[config.mk]
export PLATFORM = asap7
export DESIGN_NAME = pipeline_hazard_sequencer_flat
export DESIGN_NICKNAME = d
export VERILOG_FILES = /design/src/rtl/pipeline_hazard_sequencer_if.sv /design/src/rtl/pipeline_hazard_sequencer.sv /design/src/flat_wrapper.sv
export SDC_FILE = /design/constraint.sdc
export NUM_CORES = 1
export LEC_CHECK = 0
export CAP_MARGIN = 15
export CORE_AREA = 1 1 8.2 8.4
export CORNER = TC
export CTS_CLUSTER_SIZE = 25
export DETAILED_ROUTE_END_ITERATION = 10
export DIE_AREA = 0 0 9.2 9.4
export DONT_BUFFER_PORTS = 1
export PLACE_DENSITY_LB_ADDON = 0.3
export REMOVE_ABC_BUFFERS = 1
export SYNTH_ARGS = -nofsm -noshare
export SYNTH_HDL_FRONTEND = slang
export SYNTH_SLANG_ARGS = --single-unit
[constraint.sdc]
# times in ps, capacitances in fF
create_clock -name clk -period 295 [get_ports clk]
set_input_delay 14.75 -clock clk [delete_from_list [all_inputs] [get_ports clk]]
set_output_delay 14.75 -clock clk [all_outputs]
set_load 3 [all_outputs]
[src/rtl/pipeline_hazard_sequencer_if.sv]
// Pipeline control bundle shared by the hazard sequencer and the core datapath.
// The core (master) supplies decode/EX/MEM hazard information; the sequencer
// (slave) returns the per-stage enable, flush and bubble controls.
interface pipeline_hazard_sequencer_if #(
    parameter int REG_ADDR_W = 5
);
    logic [REG_ADDR_W-1:0] id_rs1;
    logic [REG_ADDR_W-1:0] id_rs2;
    logic                  id_uses_rs1;
    logic                  id_uses_rs2;
    logic [REG_ADDR_W-1:0] ex_rd;
    logic                  ex_load_inst;
    logic                  ex_reg_dest;
    logic                  ex_redirect;
    logic                  mem_req;
    logic                  mem_ready;
    logic                  pc_en;
    logic                  if_id_en;
    logic                  if_id_flush;
    logic                  id_ex_en;
    logic                  id_ex_bubble;
    logic                  ex_mem_en;

    modport master (
        output id_rs1, id_rs2, id_uses_rs1, id_uses_rs2,
        output ex_rd, ex_load_inst, ex_reg_dest, ex_redirect,
        output mem_req, mem_ready,
        input  pc_en, if_id_en, if_id_flush, id_ex_en, id_ex_bubble, ex_mem_en
    );

    modport slave (
        input  id_rs1, id_rs2, id_uses_rs1, id_uses_rs2,
        input  ex_rd, ex_load_inst, ex_reg_dest, ex_redirect,
        input  mem_req, mem_ready,
        output pc_en, if_id_en, if_id_flush, id_ex_en, id_ex_bubble, ex_mem_en
    );
endinterface

[src/rtl/pipeline_hazard_sequencer.sv]
// Five-stage pipeline sequencer: resolves load-use hazards, data-memory wait
// stalls and EX-stage redirects, and drives the stage enable/flush/bubble
// controls. Also tracks stalled cycles and a sticky memory-timeout flag.
module pipeline_hazard_sequencer #(
    parameter int REG_ADDR_W   = 5,
    parameter int FLUSH_CYCLES = 2,
    parameter int MEM_TIMEOUT  = 255,
    parameter int CNT_W        = 16
) (
    input  logic                     clk,
    input  logic                     reset,
    pipeline_hazard_sequencer_if.slave hz,
    input  logic                     perf_clr,
    output logic                     mem_timeout,
    output logic [CNT_W-1:0]         stall_cycles,
    output logic [1:0]               state_o
);

    localparam int FC_W = (FLUSH_CYCLES > 1) ? $clog2(FLUSH_CYCLES + 1) : 1;
    localparam int WC_W = $clog2(MEM_TIMEOUT + 2);
    localparam logic [FC_W-1:0] FLUSH_RELOAD = FC_W'(FLUSH_CYCLES - 1);
    localparam logic [WC_W-1:0] WAIT_LIMIT   = WC_W'(MEM_TIMEOUT);

    typedef enum logic [1:0] {
        ST_RUN     = 2'b00,
        ST_MEMWAIT = 2'b01,
        ST_FLUSH   = 2'b10
    } state_t;

    state_t          state_reg, state_next;
    logic [FC_W-1:0] flush_cnt_reg, flush_cnt_next;
    logic [WC_W-1:0] wait_cnt_reg, wait_cnt_next;
    logic            release_reg, release_next;
    logic            timeout_set;
    logic            eval_run;

    // Per-source load-use match against the EX destination register
    logic [REG_ADDR_W-1:0] src_reg [2];
    logic [1:0]            src_use;
    logic [1:0]            src_hit;
    logic                  lu;
    logic                  ms;
    logic                  ms_eff;

    assign src_reg[0] = hz.id_rs1;
    assign src_reg[1] = hz.id_rs2;
    assign src_use    = {hz.id_uses_rs2, hz.id_uses_rs1};

    generate
        for (genvar gi = 0; gi < 2; gi++) begin : g_src
            assign src_hit[gi] = src_use[gi] && (src_reg[gi] == hz.ex_rd);
        end
    endgenerate

    // Stores and x0 destinations never produce a writeback to wait for
    assign lu = hz.ex_load_inst && !hz.ex_reg_dest && (hz.ex_rd != '0) && (|src_hit);
    assign ms = hz.mem_req && !hz.mem_ready;
    // A timed-out access is released for one cycle as though it completed
    assign ms_eff = ms && !release_reg;

    assign state_o = state_reg;

    // Next-state and stage control decode
    always_comb begin
        hz.pc_en        = 1'b1;
        hz.if_id_en     = 1'b1;
        hz.id_ex_en     = 1'b1;
        hz.ex_mem_en    = 1'b1;
        hz.if_id_flush  = 1'b0;
        hz.id_ex_bubble = 1'b0;
        state_next      = state_reg;
        flush_cnt_next  = flush_cnt_reg;
        wait_cnt_next   = wait_cnt_reg;
        release_next    = 1'b0;
        timeout_set     = 1'b0;
        eval_run        = 1'b0;

        case (state_reg)
            ST_RUN: begin
                if (ms_eff) begin
                    hz.pc_en      = 1'b0;
                    hz.if_id_en   = 1'b0;
                    hz.id_ex_en   = 1'b0;
                    hz.ex_mem_en  = 1'b0;
                    state_next    = ST_MEMWAIT;
                    wait_cnt_next = WC_W'(1);
                end else begin
                    eval_run = 1'b1;
                end
            end
            ST_MEMWAIT: begin
                if (ms_eff) begin
                    hz.pc_en     = 1'b0;
                    hz.if_id_en  = 1'b0;
                    hz.id_ex_en  = 1'b0;
                    hz.ex_mem_en = 1'b0;
                    if ((MEM_TIMEOUT != 0) && (wait_cnt_reg == WAIT_LIMIT)) begin
                        timeout_set   = 1'b1;
                        release_next  = 1'b1;
                        state_next    = ST_RUN;
                        wait_cnt_next = '0;
                    end else if (wait_cnt_reg != '1) begin
                        wait_cnt_next = wait_cnt_reg + WC_W'(1);
                    end
                end else begin
                    wait_cnt_next = '0;
                    eval_run      = 1'b1;
                end
            end
            ST_FLUSH: begin
                if (ms_eff) begin
                    hz.pc_en     = 1'b0;
                    hz.if_id_en  = 1'b0;
                    hz.id_ex_en  = 1'b0;
                    hz.ex_mem_en = 1'b0;
                end else if (hz.ex_redirect) begin
                    eval_run = 1'b1;
                end else if (lu) begin
                    // Hold the flush count while the decode slot is stalled
                    hz.pc_en        = 1'b0;
                    hz.if_id_en     = 1'b0;
                    hz.id_ex_bubble = 1'b1;
                end else begin
                    hz.if_id_flush = 1'b1;
                    flush_cnt_next = flush_cnt_reg - FC_W'(1);
                    if (flush_cnt_reg == FC_W'(1)) begin
                        state_next = ST_RUN;
                    end
                end
            end
            default: begin
                state_next = ST_RUN;
            end
        endcase

        // Shared run-mode evaluation once no memory stall is pending
        if (eval_run) begin
            state_next = ST_RUN;
            if (hz.ex_redirect) begin
                hz.if_id_flush  = 1'b1;
                hz.id_ex_bubble = 1'b1;
                if (FLUSH_CYCLES > 1) begin
                    state_next     = ST_FLUSH;
                    flush_cnt_next = FLUSH_RELOAD;
                end
            end else if (lu) begin
                hz.pc_en        = 1'b0;
                hz.if_id_en     = 1'b0;
                hz.id_ex_bubble = 1'b1;
            end
        end

        if (reset) begin
            hz.pc_en        = 1'b0;
            hz.if_id_en     = 1'b0;
            hz.id_ex_en     = 1'b0;
            hz.ex_mem_en    = 1'b0;
            hz.if_id_flush  = 1'b1;
            hz.id_ex_bubble = 1'b1;
        end
    end

    // State, counters and sticky flag registers
    always_ff @(posedge clk) begin
        if (reset) begin
            state_reg     <= ST_RUN;
            flush_cnt_reg <= '0;
            wait_cnt_reg  <= '0;
            release_reg   <= 1'b0;
            mem_timeout   <= 1'b0;
            stall_cycles  <= '0;
        end else begin
            state_reg     <= state_next;
            flush_cnt_reg <= flush_cnt_next;
            wait_cnt_reg  <= wait_cnt_next;
            release_reg   <= release_next;
            if (timeout_set) begin
                mem_timeout <= 1'b1;
            end
            if (perf_clr) begin
                stall_cycles <= '0;
            end else if (!hz.pc_en && (stall_cycles != '1)) begin
                stall_cycles <= stall_cycles + CNT_W'(1);
            end
        end
    end

endmodule

[src/flat_wrapper.sv]
// flat-port wrapper written by rule: the top's interface ports become plain ports
module pipeline_hazard_sequencer_flat 
#(
    parameter int REG_ADDR_W   = 5,
    parameter int FLUSH_CYCLES = 2,
    parameter int MEM_TIMEOUT  = 255,
    parameter int CNT_W        = 16
)
  (clk, reset, perf_clr, mem_timeout, stall_cycles, state_o, hz_id_rs1, hz_id_rs2, hz_id_uses_rs1, hz_id_uses_rs2, hz_ex_rd, hz_ex_load_inst, hz_ex_reg_dest, hz_ex_redirect, hz_mem_req, hz_mem_ready, hz_pc_en, hz_if_id_en, hz_if_id_flush, hz_id_ex_en, hz_id_ex_bubble, hz_ex_mem_en);
  pipeline_hazard_sequencer_if #(.REG_ADDR_W(REG_ADDR_W)) hz_i ();
  input  logic clk;
  input  logic reset;
  input  logic perf_clr;
  output logic mem_timeout;
  output logic [CNT_W-1:0] stall_cycles;
  output logic [1:0] state_o;
  input wire logic [$bits(hz_i.id_rs1)-1:0] hz_id_rs1;
  input wire logic [$bits(hz_i.id_rs2)-1:0] hz_id_rs2;
  input wire logic [$bits(hz_i.id_uses_rs1)-1:0] hz_id_uses_rs1;
  input wire logic [$bits(hz_i.id_uses_rs2)-1:0] hz_id_uses_rs2;
  input wire logic [$bits(hz_i.ex_rd)-1:0] hz_ex_rd;
  input wire logic [$bits(hz_i.ex_load_inst)-1:0] hz_ex_load_inst;
  input wire logic [$bits(hz_i.ex_reg_dest)-1:0] hz_ex_reg_dest;
  input wire logic [$bits(hz_i.ex_redirect)-1:0] hz_ex_redirect;
  input wire logic [$bits(hz_i.mem_req)-1:0] hz_mem_req;
  input wire logic [$bits(hz_i.mem_ready)-1:0] hz_mem_ready;
  output wire logic [$bits(hz_i.pc_en)-1:0] hz_pc_en;
  output wire logic [$bits(hz_i.if_id_en)-1:0] hz_if_id_en;
  output wire logic [$bits(hz_i.if_id_flush)-1:0] hz_if_id_flush;
  output wire logic [$bits(hz_i.id_ex_en)-1:0] hz_id_ex_en;
  output wire logic [$bits(hz_i.id_ex_bubble)-1:0] hz_id_ex_bubble;
  output wire logic [$bits(hz_i.ex_mem_en)-1:0] hz_ex_mem_en;
  assign hz_i.id_rs1 = hz_id_rs1;
  assign hz_i.id_rs2 = hz_id_rs2;
  assign hz_i.id_uses_rs1 = hz_id_uses_rs1;
  assign hz_i.id_uses_rs2 = hz_id_uses_rs2;
  assign hz_i.ex_rd = hz_ex_rd;
  assign hz_i.ex_load_inst = hz_ex_load_inst;
  assign hz_i.ex_reg_dest = hz_ex_reg_dest;
  assign hz_i.ex_redirect = hz_ex_redirect;
  assign hz_i.mem_req = hz_mem_req;
  assign hz_i.mem_ready = hz_mem_ready;
  assign hz_pc_en = hz_i.pc_en;
  assign hz_if_id_en = hz_i.if_id_en;
  assign hz_if_id_flush = hz_i.if_id_flush;
  assign hz_id_ex_en = hz_i.id_ex_en;
  assign hz_id_ex_bubble = hz_i.id_ex_bubble;
  assign hz_ex_mem_en = hz_i.ex_mem_en;
  pipeline_hazard_sequencer #(.REG_ADDR_W(REG_ADDR_W), .FLUSH_CYCLES(FLUSH_CYCLES), .MEM_TIMEOUT(MEM_TIMEOUT), .CNT_W(CNT_W)) u_core (.clk(clk), .reset(reset), .hz(hz_i), .perf_clr(perf_clr), .mem_timeout(mem_timeout), .stall_cycles(stall_cycles), .state_o(state_o));
endmodule
==> results of run 1 <==
-- layer usage --
metal / global-route usage [%] / part of all wire [%]
M7: 0 / 0
M6: 0 / 0
M5: 4.28 / 8.9
M4: 2.28 / 8.2
M3: 15.2 / 49
M2: 14.0 / 34
-- power groups by stage --
| stage | Combinational, uW | Sequential, uW | Clock [uW] |
|---|---|---|---|
| floorplan | 32.0 | 135 | 0 |
| global placement | 39.8 | 134 | 0 |
| detailed placement | 40.1 | 134 | 0 |
| CTS | 43.8 | 129 | 79.5 |
| global route | 46.7 | 129 | 83.4 |
| finish | 44.7 | 129 | 78.6 |
-- through the flow --
step	TNS [ps]	hold slack, ps	cells
after floorplan	-237	23.9	217
after global placement	-6.03	28.1	300
after detailed placement	-16.9	27.2	300
after CTS	0	0.611	317
after global routing	-0.0117	0.357	320
final	0	2.89	320
-- cells in the final DEF (no fill, tap or decap) --
master and instances:
OR4x2 1, NAND2x1 8, NOR2x1 8, XNOR2x2 11, BUFx10 1, AOI221x1 1, OA21x2 4, OA211x2 13
BUFx6f 3, AND3x1 9, OR4x1 9, BUFx4f 1, OR5x1 1, INVx1 38, AND2x2 11, BUFx3 31
OR2x4 1, AOI21x1 2, AND3x4 1, BUFx2 13, XOR2x2 1, AOI22x1 1, DFFHQNx1 31, NAND3x1 2
OR2x2 5, AND4x1 4, OR3x1 21, NOR3x1 1, AO221x1 3, AO32x1 3, OA31x2 1, AO21x1 10
OAI21x1 16
-- what timing repair did --
item,in CTS,in global routing
setup buffers,3,3
hold buffers,6,0
endpoints found under the setup margin,7,4
gates resized for setup,0,1
pin swaps,0,2
endpoints found under the hold margin,8,0
-- layout make-up --
class	instances	area share, %
Clock buffer	8	2.19
Inverter	38	5.09
Multi-Input combinational cell	148	48.9
Sequential cell	31	27.7
Tap cell	54	4.82
Timing Repair Buffer	41	11.3
-- logic make-up after synthesis --
group,after synthesis,synth area share [%]
flip-flops,31,32.9
buffers and inverters,46,8.97
XOR/XNOR,12,7.01
AND/OR/NAND/NOR,82,28.3
AO/OA/AOI/OAI,54,22.8
-- path summary, 6_finish.rpt --
check	slack, ps	depth (start not counted)	endpoint	start
worst max-delay path	9	7	u_core.stall_cycles[0]	u_core.state_o[1]
worst min-delay path	3	2	u_core.stall_cycles[13]	perf_clr
worst max register to register	9	7	u_core.stall_cycles[0]	u_core.state_o[1]
worst min register to register	57	1	u_core.stall_cycles[14]	u_core.stall_cycles[15]
==> reports/metrics.yaml, run 1 <==
logic_synthesis:
  yosysTopAreaCellShare_pct: 32.9
  syn_area_per_cell_sq_um: 0.122
  synth.area.top_cells: "DFFHQNx1 33%, OAI21x1 6.8%, OR3x1 6.7%"
  syn_inst: 225
  synthDistinctLibCells: 31
  async_reset_ff_share_pct: 0
  yosysTopAreaCell: "DFFHQNx1"
  syn-cell-area_sq_um: 27.5
  yosys_warnings: 1
  ys_seq_area_share_pct: 32.9
  synth_ff_type: "DFFHQNx1"
  yosys_register_bits: 31
  synth_top_cells_by_count: "38 x INVx1, 31 x DFFHQNx1, 21 x OR3x1, 16 x OAI21x1, 13 x OA211x2"
  yosysMostFrequentCell: "INVx1"
clock_tree:
  clk_latency_ps: 50
  clockRootBuffer: "BUFx2"
  cts_tree: "built"
  clkSinkCount: 31
  htree_levels: 2
  clockBufferDepth: 2
  cts_buffers: 5
  path_clk_slew_ps: 30
timing:
  hold_violations: 0
  slew_viol_final: 0
  setup_viol: 0
  layout_worst_path_cycle_share_pct: 96.8
  fin_ws_ps: 9.37
  relSlewSlack_pct: 70.9
  clock_skew_ps: 4.89
  max_freq_mhz: 3500
  worst_pin_slew_ps: 93.1
  fin_crit_ps: 286
power_and_ir_drop:
  power_density_nw_per_um2: 7720
  p_clk_share_pct: 31.1
  internal_power_uw: 187
  ir_drop_mv: 1.82
  leakage_uw: 0.0308
  switching_power_uw: 64.8
  p_sw_share_pct: 25.7
  comb_power_share_pct: 17.7
  finalPower_uw: 252
  power_frac_seq_pct: 51.1
drt:
  first_iter_violations: 37
  firstDrtPassIters: 4
  wl_per_cell_um: 1.57
  m4_length_um: 41
  antenna_left: 0
  wirelength_um: 503
  route.m3.wl_um: 244
  drt_drc_violations_left: 0
  via_count: 2089
  wl_m2_um: 172
  vias_per_cell: 6.53
final_layout:
  num-fill-cells: 280
  regArea_sq_um: 9.04
  stdcell_area_sq_um: 32.7
  drive_gt1_share_pct: 36.8
  multiInputGateArea_sq_um: 16.0
  largest_reg_flops: 16
  post-route-util_pct: 62.9
  final_nets: 290
  antenna_cells: 0
  syn2layout_area_growth_pct: 18.9
worst_setup_path:
  arrival_ps: 324
  path_max_fanout: 8
  path_cells: "NOR2x1, OR4x1, AO32x1, OA31x2, BUFx6f, XNOR2x2, AND2x2"
  crit_required_ps: 333
  crit_path_end_kind: "flip-flop"
  critPathMaxStageDelay_ps: 68
  worst-path-buf-inv: 1
  cp-start-kind: "flip-flop"
  critPathTopFamily: "simple AND/OR/NAND/NOR gates"
  critical_path_class: "reg -> reg"
  crit_slowest_cell: "DFFHQNx1"
floorplan:
  io_pins: 50
  rows: 27
  start_util_pct: 52.9
  die_h_um: 9.40
  die_area_sq_um: 86.5
  core-area_sq_um: 52.0
  die_w_um: 9.20
global_routing:
  grt_max_degree: 17
  grtUsageTotal_pct: 7.32
  overflow: 0
  grt_pass1_vias: 2043
  grt_pass1_wl_um: 825
placement:
  place_area_sq_um: 30.8
  gp_congestion: 0.528
  dpl_worst_slack_ps: -3.93
  io_buffers: 0
  dp_hpwl_um: 396
hold_path:
  hold_path_class: "in -> reg"
outcome:
  status: "complete, no violations"
job:
  maxCapViolCount: 0
Note: power is estimated with default switching activity, not from simulation.
==> run 2: changes to the inputs <==
--- a/config.mk
+++ b/config.mk
@@ -5,13 +5,15 @@
 export SDC_FILE = /design/constraint.sdc
 export NUM_CORES = 1
 export LEC_CHECK = 0
+export ABC_CLOCK_PERIOD_IN_PS = 295
 export CAP_MARGIN = 15
-export CORE_AREA = 1 1 8.2 8.4
+export CORE_AREA = 0.8 0.8 8 8.2
 export CORNER = TC
 export CTS_CLUSTER_SIZE = 25
 export DETAILED_ROUTE_END_ITERATION = 10
-export DIE_AREA = 0 0 9.2 9.4
+export DIE_AREA = 0 0 8.8 9
 export DONT_BUFFER_PORTS = 1
+export GPL_TIMING_DRIVEN = 0
 export PLACE_DENSITY_LB_ADDON = 0.3
 export REMOVE_ABC_BUFFERS = 1
 export SYNTH_ARGS = -nofsm -noshare
==> run 2 against run 1 <==
Effect of this change: register-to-register slack lost 4 ps; total power shrank 4.5%; sequential power is essentially flat; die area shrank 8.4%; largest power group unchanged; largest cell class unchanged; sequential share of layout area grew 1.1 points; critical path type unchanged; first-iteration DRC count shrank 19%; combinational power shrank 5.1%; critical path depth shrank 1.
==> reports/metrics.yaml, run 2 (synthesis gave the netlist of run 1 again) <==
drt:
  via_count: 2065
  first_iter_violations: 30
  firstDrtPassIters: 2
  wirelength_um: 536
  vias_per_cell: 6.73
  drt_drc_violations_left: 0
  wl_per_cell_um: 1.75
  antenna_left: 0
global_routing:
  grtUsageTotal_pct: 8.73
  grt_pass1_wl_um: 867
  overflow: 0
  grt_pass1_vias: 1974
  grt_max_degree: 17
placement:
  place_area_sq_um: 28.2
  io_buffers: 0
  gp_congestion: 0.530
  dp_hpwl_um: 354
  placed_cells: 271
outcome:
  status: "complete, no violations"
clock_tree:
  path_clk_slew_ps: 34
  clk_latency_ps: 53
  cts_tree: "built"
  clockRootBuffer: "BUFx2"
  clkSinkCount: 31
  cts_buffers: 5
  htree_levels: 2
  clockBufferDepth: 2
final_layout:
  largest_reg_flops: 16
  final_common_cell: "INVx1"
  syn2layout_area_growth_pct: 14.4
  antenna_cells: 0
  drive_gt1_share_pct: 34.4
  post-route-util_pct: 60.0
  final_nets: 277
  stdcell_area_sq_um: 31.4
  num-fill-cells: 290
  fin_cells: 307
  final_cell_mix: "37 x INVx1, 30 x DFFHQNx1, 21 x OR3x1, 17 x BUFx3, 16 x OAI21x1"
worst_setup_path:
  path_max_fanout: 7
  critical_path_class: "reg -> reg"
  crit_slowest_cell: "DFFHQNx1"
  crit_required_ps: 337
  cp-start-kind: "flip-flop"
  rrSetupSlack_ps: 5
  arrival_ps: 331
  reg2reg_from: "u_core.stall_cycles[7]"
  timing.rr.end: "u_core.stall_cycles[0]"
  reg2regPathDepth: 6
  path_cells: "OR4x1, NOR3x1, AO32x1, OA31x2, XNOR2x2, AND2x2"
  crit_path_end_kind: "flip-flop"
  critPathMaxStageDelay_ps: 67
power_and_ir_drop:
  ir_drop_mv: 1.58
  power_density_nw_per_um2: 7660
  leakage_uw: 0.0280
floorplan:
  die_h_um: 9
  start_util_pct: 52.5
  core-area_sq_um: 52.4
  io_pins: 50
  rows: 27
  die_w_um: 8.80
  die_area_sq_um: 79.2
timing:
  max_freq_mhz: 3450
  hold_ws_ps: 1.62
  worst_pin_slew_ps: 99.3
  clock_skew_ps: 5.29
  fin_crit_ps: 290
  setup_viol: 0
  layout_worst_path_cycle_share_pct: 98.2
  relSlewSlack_pct: 69.0
  hold_violations: 0
  slew_viol_final: 0
  fin_setup_tns_ps: 0
hold_path:
  hold_path_class: "in -> reg"
  worstHoldEndpoint: "u_core.stall_cycles[14]"
  whs_path_depth: 4
  min-delay-start: "perf_clr"
job:
  maxCapViolCount: 0
==> run 2: cell count changes in the layout (fill, tap and decap cells not counted) <==
cell | before | now
BUFx10 | 1 | 0
BUFx2 | 13 | 15
BUFx3 | 31 | 17
BUFx4f | 1 | 0
BUFx6f | 3 | 0
DFFHQNx1 | 31 | 30
DFFHQNx2 | 0 | 1
INVx1 | 38 | 37
INVx2 | 0 | 1
INVx3 | 0 | 2
OA31x2 | 1 | 3
==> run 2: critical path, delay by kind of cell (launching register included) <==
| kind | cells | cell delay, ps |
|---|---|---|
| flops | 1 | 67 |
| compound gates | 2 | 83 |
| simple gates | 3 | 96 |
| xor+xnor | 1 | 31 |
==> run 2: area by class of cell <==
cell class	instances	area, sq um	area share, %
inverter	38	1.68	5.33
tap	54	1.57	5.01
timing repair buffer	26	2.14	6.82
multi-input combinational	150	16.4	52.2
clock inverter	2	0.146	0.464
sequential	31	9.05	28.8
clock buffer	6	0.437	1.39
==> run 2: metrics by stage <==
| stage | setup slack, ps | power, uW |
|---|---|---|
| after floorplan | -30.7 | 167 |
| after global placement | -49.7 | 169 |
| after detailed placement | -52.5 | 170 |
| after CTS | 0.213 | 240 |
| after global routing | -0.463 | 248 |
| final | 5.40 | 241 |
==> run 2: per-layer routing <==
metal / global-route usage [%] / wire, um
M4: 4.80 / 63
M6: 0 / 0
M2: 17.7 / 200
M3: 16.8 / 249
M5: 3.58 / 22
M7: 0 / 0
==> run 2: power breakdown <==
| part | internal [uW] | switching, uW | total, uW | leakage (uW) |
|---|---|---|---|---|
| Clock | 23.3 | 46.7 | 70.0 | 0.000563 |
| Sequential | 126 | 2.23 | 128 | 0.00687 |
| Combinational | 20.2 | 22.2 | 42.4 | 0.0206 |
| Total | 170 | 71.2 | 241 | 0.0280 |
==> run 2: timing repair <==
| item | 4_1_cts | 5_1_grt |
|---|---|---|
| resized for setup | 1 | 1 |
| cloned | 2 | 0 |
| setup buffers | 13 | 4 |
| endpoints found under the setup margin | 16 | 13 |
| hold buffers | 8 | 1 |
| hold endpoints to repair | 13 | 1 |
| pin swaps | 2 | 5 |
==> run 2: worst max-delay path by stage <==
stage / from / end / cells past startpoint
after global placement: u_core.stall_cycles[1] / u_core.stall_cycles[0] / 6
after CTS: u_core.stall_cycles[7] / u_core.stall_cycles[0] / 6
after global routing: u_core.stall_cycles[7] / u_core.stall_cycles[0] / 6
after detailed placement: u_core.stall_cycles[1] / u_core.stall_cycles[11] / 6
final: u_core.stall_cycles[7] / u_core.stall_cycles[0] / 6
after floorplan: u_core.stall_cycles[1] / u_core.stall_cycles[11] / 6
==> run 3: changes to the inputs <==
--- a/config.mk
+++ b/config.mk
@@ -7,11 +7,11 @@
 export LEC_CHECK = 0
 export ABC_CLOCK_PERIOD_IN_PS = 295
 export CAP_MARGIN = 15
-export CORE_AREA = 0.8 0.8 8 8.2
+export CORE_AREA = 0.8 0.8 9.3 7
 export CORNER = TC
 export CTS_CLUSTER_SIZE = 25
 export DETAILED_ROUTE_END_ITERATION = 10
-export DIE_AREA = 0 0 8.8 9
+export DIE_AREA = 0 0 10.1 7.8
 export DONT_BUFFER_PORTS = 1
 export GPL_TIMING_DRIVEN = 0
 export PLACE_DENSITY_LB_ADDON = 0.3
==> run 3 against run 2 <==
Effect of this change: global-route usage up 0.52 points; critical path type unchanged; clock power increased by 13%; die area fell by 0.53%; register-to-register slack worse by 4 ps; highest routed layer unchanged.
==> reports/metrics.yaml, run 3 (synthesis gave the netlist of run 1 again) <==
final_layout:
  final_cell_mix: "38 x INVx1, 30 x DFFHQNx1, 21 x OR3x1, 16 x OAI21x1, 16 x BUFx3"
  syn2layout_area_growth_pct: 13.1
  antenna_cells: 0
  largest_reg_flops: 16
  final_nets: 275
  drive_gt1_share_pct: 33.2
  fin_cells: 294
  final_common_cell: "INVx1"
  stdcell_area_sq_um: 31.1
timing:
  layout_worst_path_cycle_share_pct: 99.5
  fin_ws_ps: 1.37
  setup_viol: 0
  slew_viol_final: 0
  fin_crit_ps: 294
  relSlewSlack_pct: 70.5
  hold_violations: 0
  clock_skew_ps: 4.24
  worst_pin_slew_ps: 94.3
  max_freq_mhz: 3410
  rsz0062_at_grt: "true"
placement:
  gp_congestion: 0.552
  place_area_sq_um: 27.9
  placed_cells: 261
  dpl_worst_slack_ps: -53.2
  dp_hpwl_um: 367
  io_buffers: 0
floorplan:
  die_h_um: 7.80
  io_pins: 50
  die_w_um: 10.1
  core-area_sq_um: 50.4
  start_util_pct: 54.5
  die_area_sq_um: 78.8
  rows: 22
worst_setup_path:
  reg2regPathDepth: 6
  arrival_ps: 334
  path_max_fanout: 7
  crit_path_end_kind: "flip-flop"
  critical_path_class: "reg -> reg"
  reg2reg_from: "u_core.stall_cycles[0]"
  cp-start-kind: "flip-flop"
  timing.rr.end: "u_core.stall_cycles[11]"
  crit_required_ps: 335
  rrSetupSlack_ps: 1
clock_tree:
  clockRootBuffer: "BUFx2"
  cts_tree: "built"
  cts_buffers: 5
  htree_levels: 2
  clk_latency_ps: 51
  clockBufferDepth: 2
  path_clk_slew_ps: 30
  clkSinkCount: 31
power_and_ir_drop:
  ir_drop_mv: 2.88
  comb_power_share_pct: 17.2
  internal_power_uw: 184
  power_density_nw_per_um2: 8060
  p_sw_share_pct: 26.4
  power_frac_seq_pct: 51.3
  p_clk_share_pct: 31.5
  finalPower_uw: 251
  leakage_uw: 0.0277
  switching_power_uw: 66.1
drt:
  first_iter_violations: 38
  wl_per_cell_um: 1.87
  firstDrtPassIters: 4
  m4_length_um: 78
  drt_drc_violations_left: 0
  via_count: 2093
  vias_per_cell: 7.12
  antenna_left: 0
  route.m3.wl_um: 227
  wirelength_um: 551
  wl_m2_um: 220
global_routing:
  grt_pass1_vias: 1921
  grtUsageTotal_pct: 9.25
  overflow: 0
  grt_max_degree: 17
  grt_pass1_wl_um: 898
hold_path:
  whs_path_depth: 2
  worstHoldEndpoint: "u_core.stall_cycles[12]"
  min-delay-start: "perf_clr"
  hold_path_class: "in -> reg"
outcome:
  status: "complete, no violations"
job:
  maxCapViolCount: 0
run 3: how the worst max path moves through the flow:
stage	start	end
2_1_floorplan	u_core.stall_cycles[1]	u_core.stall_cycles[11]
3_5_place_dp	u_core.stall_cycles[1]	u_core.stall_cycles[0]
4_1_cts	u_core.wait_cnt_reg[2]	u_core.wait_cnt_reg[5]
6_report	u_core.stall_cycles[0]	u_core.stall_cycles[11]
5_1_grt	u_core.stall_cycles[3]	u_core.stall_cycles[11]
3_3_place_gp	u_core.stall_cycles[1]	u_core.stall_cycles[11]
run 3: per-layer routing:
layer / vias up / share of wire [%] / track usage (%)
M5: 0 / 4.5 / 3.64
M3: 158 / 41 / 15.1
M7: - / 0 / 0
M1: 831 / - / -
M6: 0 / 0 / 0
M2: 1070 / 40 / 22.3
M4: 34 / 14 / 4.59
run 3: area by class of cell:
cell class	instances	area (sq um)
Fill cell	284	19.3
Multi-Input combinational cell	150	16.4
Sequential cell	31	9.05
Timing Repair Buffer	24	1.98
Inverter	38	1.66
Tap cell	44	1.28
Clock buffer	7	0.685
run 3: metrics by stage:
stage,TNS (ps),util [%],hold slack (ps)
after CTS,0,61.0,1.20
final,0,61.7,3.63
after global placement,-515,55.5,26.7
after detailed placement,-541,55.5,27.4
after global routing,-12.7,61.7,1.06
after floorplan,-237,-,23.9
run 3: power groups by stage:
stage | clock (uW) | combinational (uW) | sequential (uW)
floorplan | 0 | 32.0 | 135
global placement | 0 | 34.5 | 135
detailed placement | 0 | 34.7 | 135
CTS | 79.7 | 41.6 | 128
global route | 84.6 | 45.1 | 129
finish | 79.0 | 43.1 | 129
run 3: critical path: stages, from the launching register on:
cell,delay (ps)
DFFHQNx1,59
OR4x2,56
NOR3x1,29
AO32x1,39
OA31x2,48
OA211x2,35
AO21x1,16
run 3: timing repair:
item                                   CTS  global route
gates resized for setup                  1             0
pin swaps                                4             6
setup endpoints to repair               16             7
endpoints found under the hold margin   11             1
hold buffers                             7             1
setup buffers                           13             3
gates cloned                             2             0
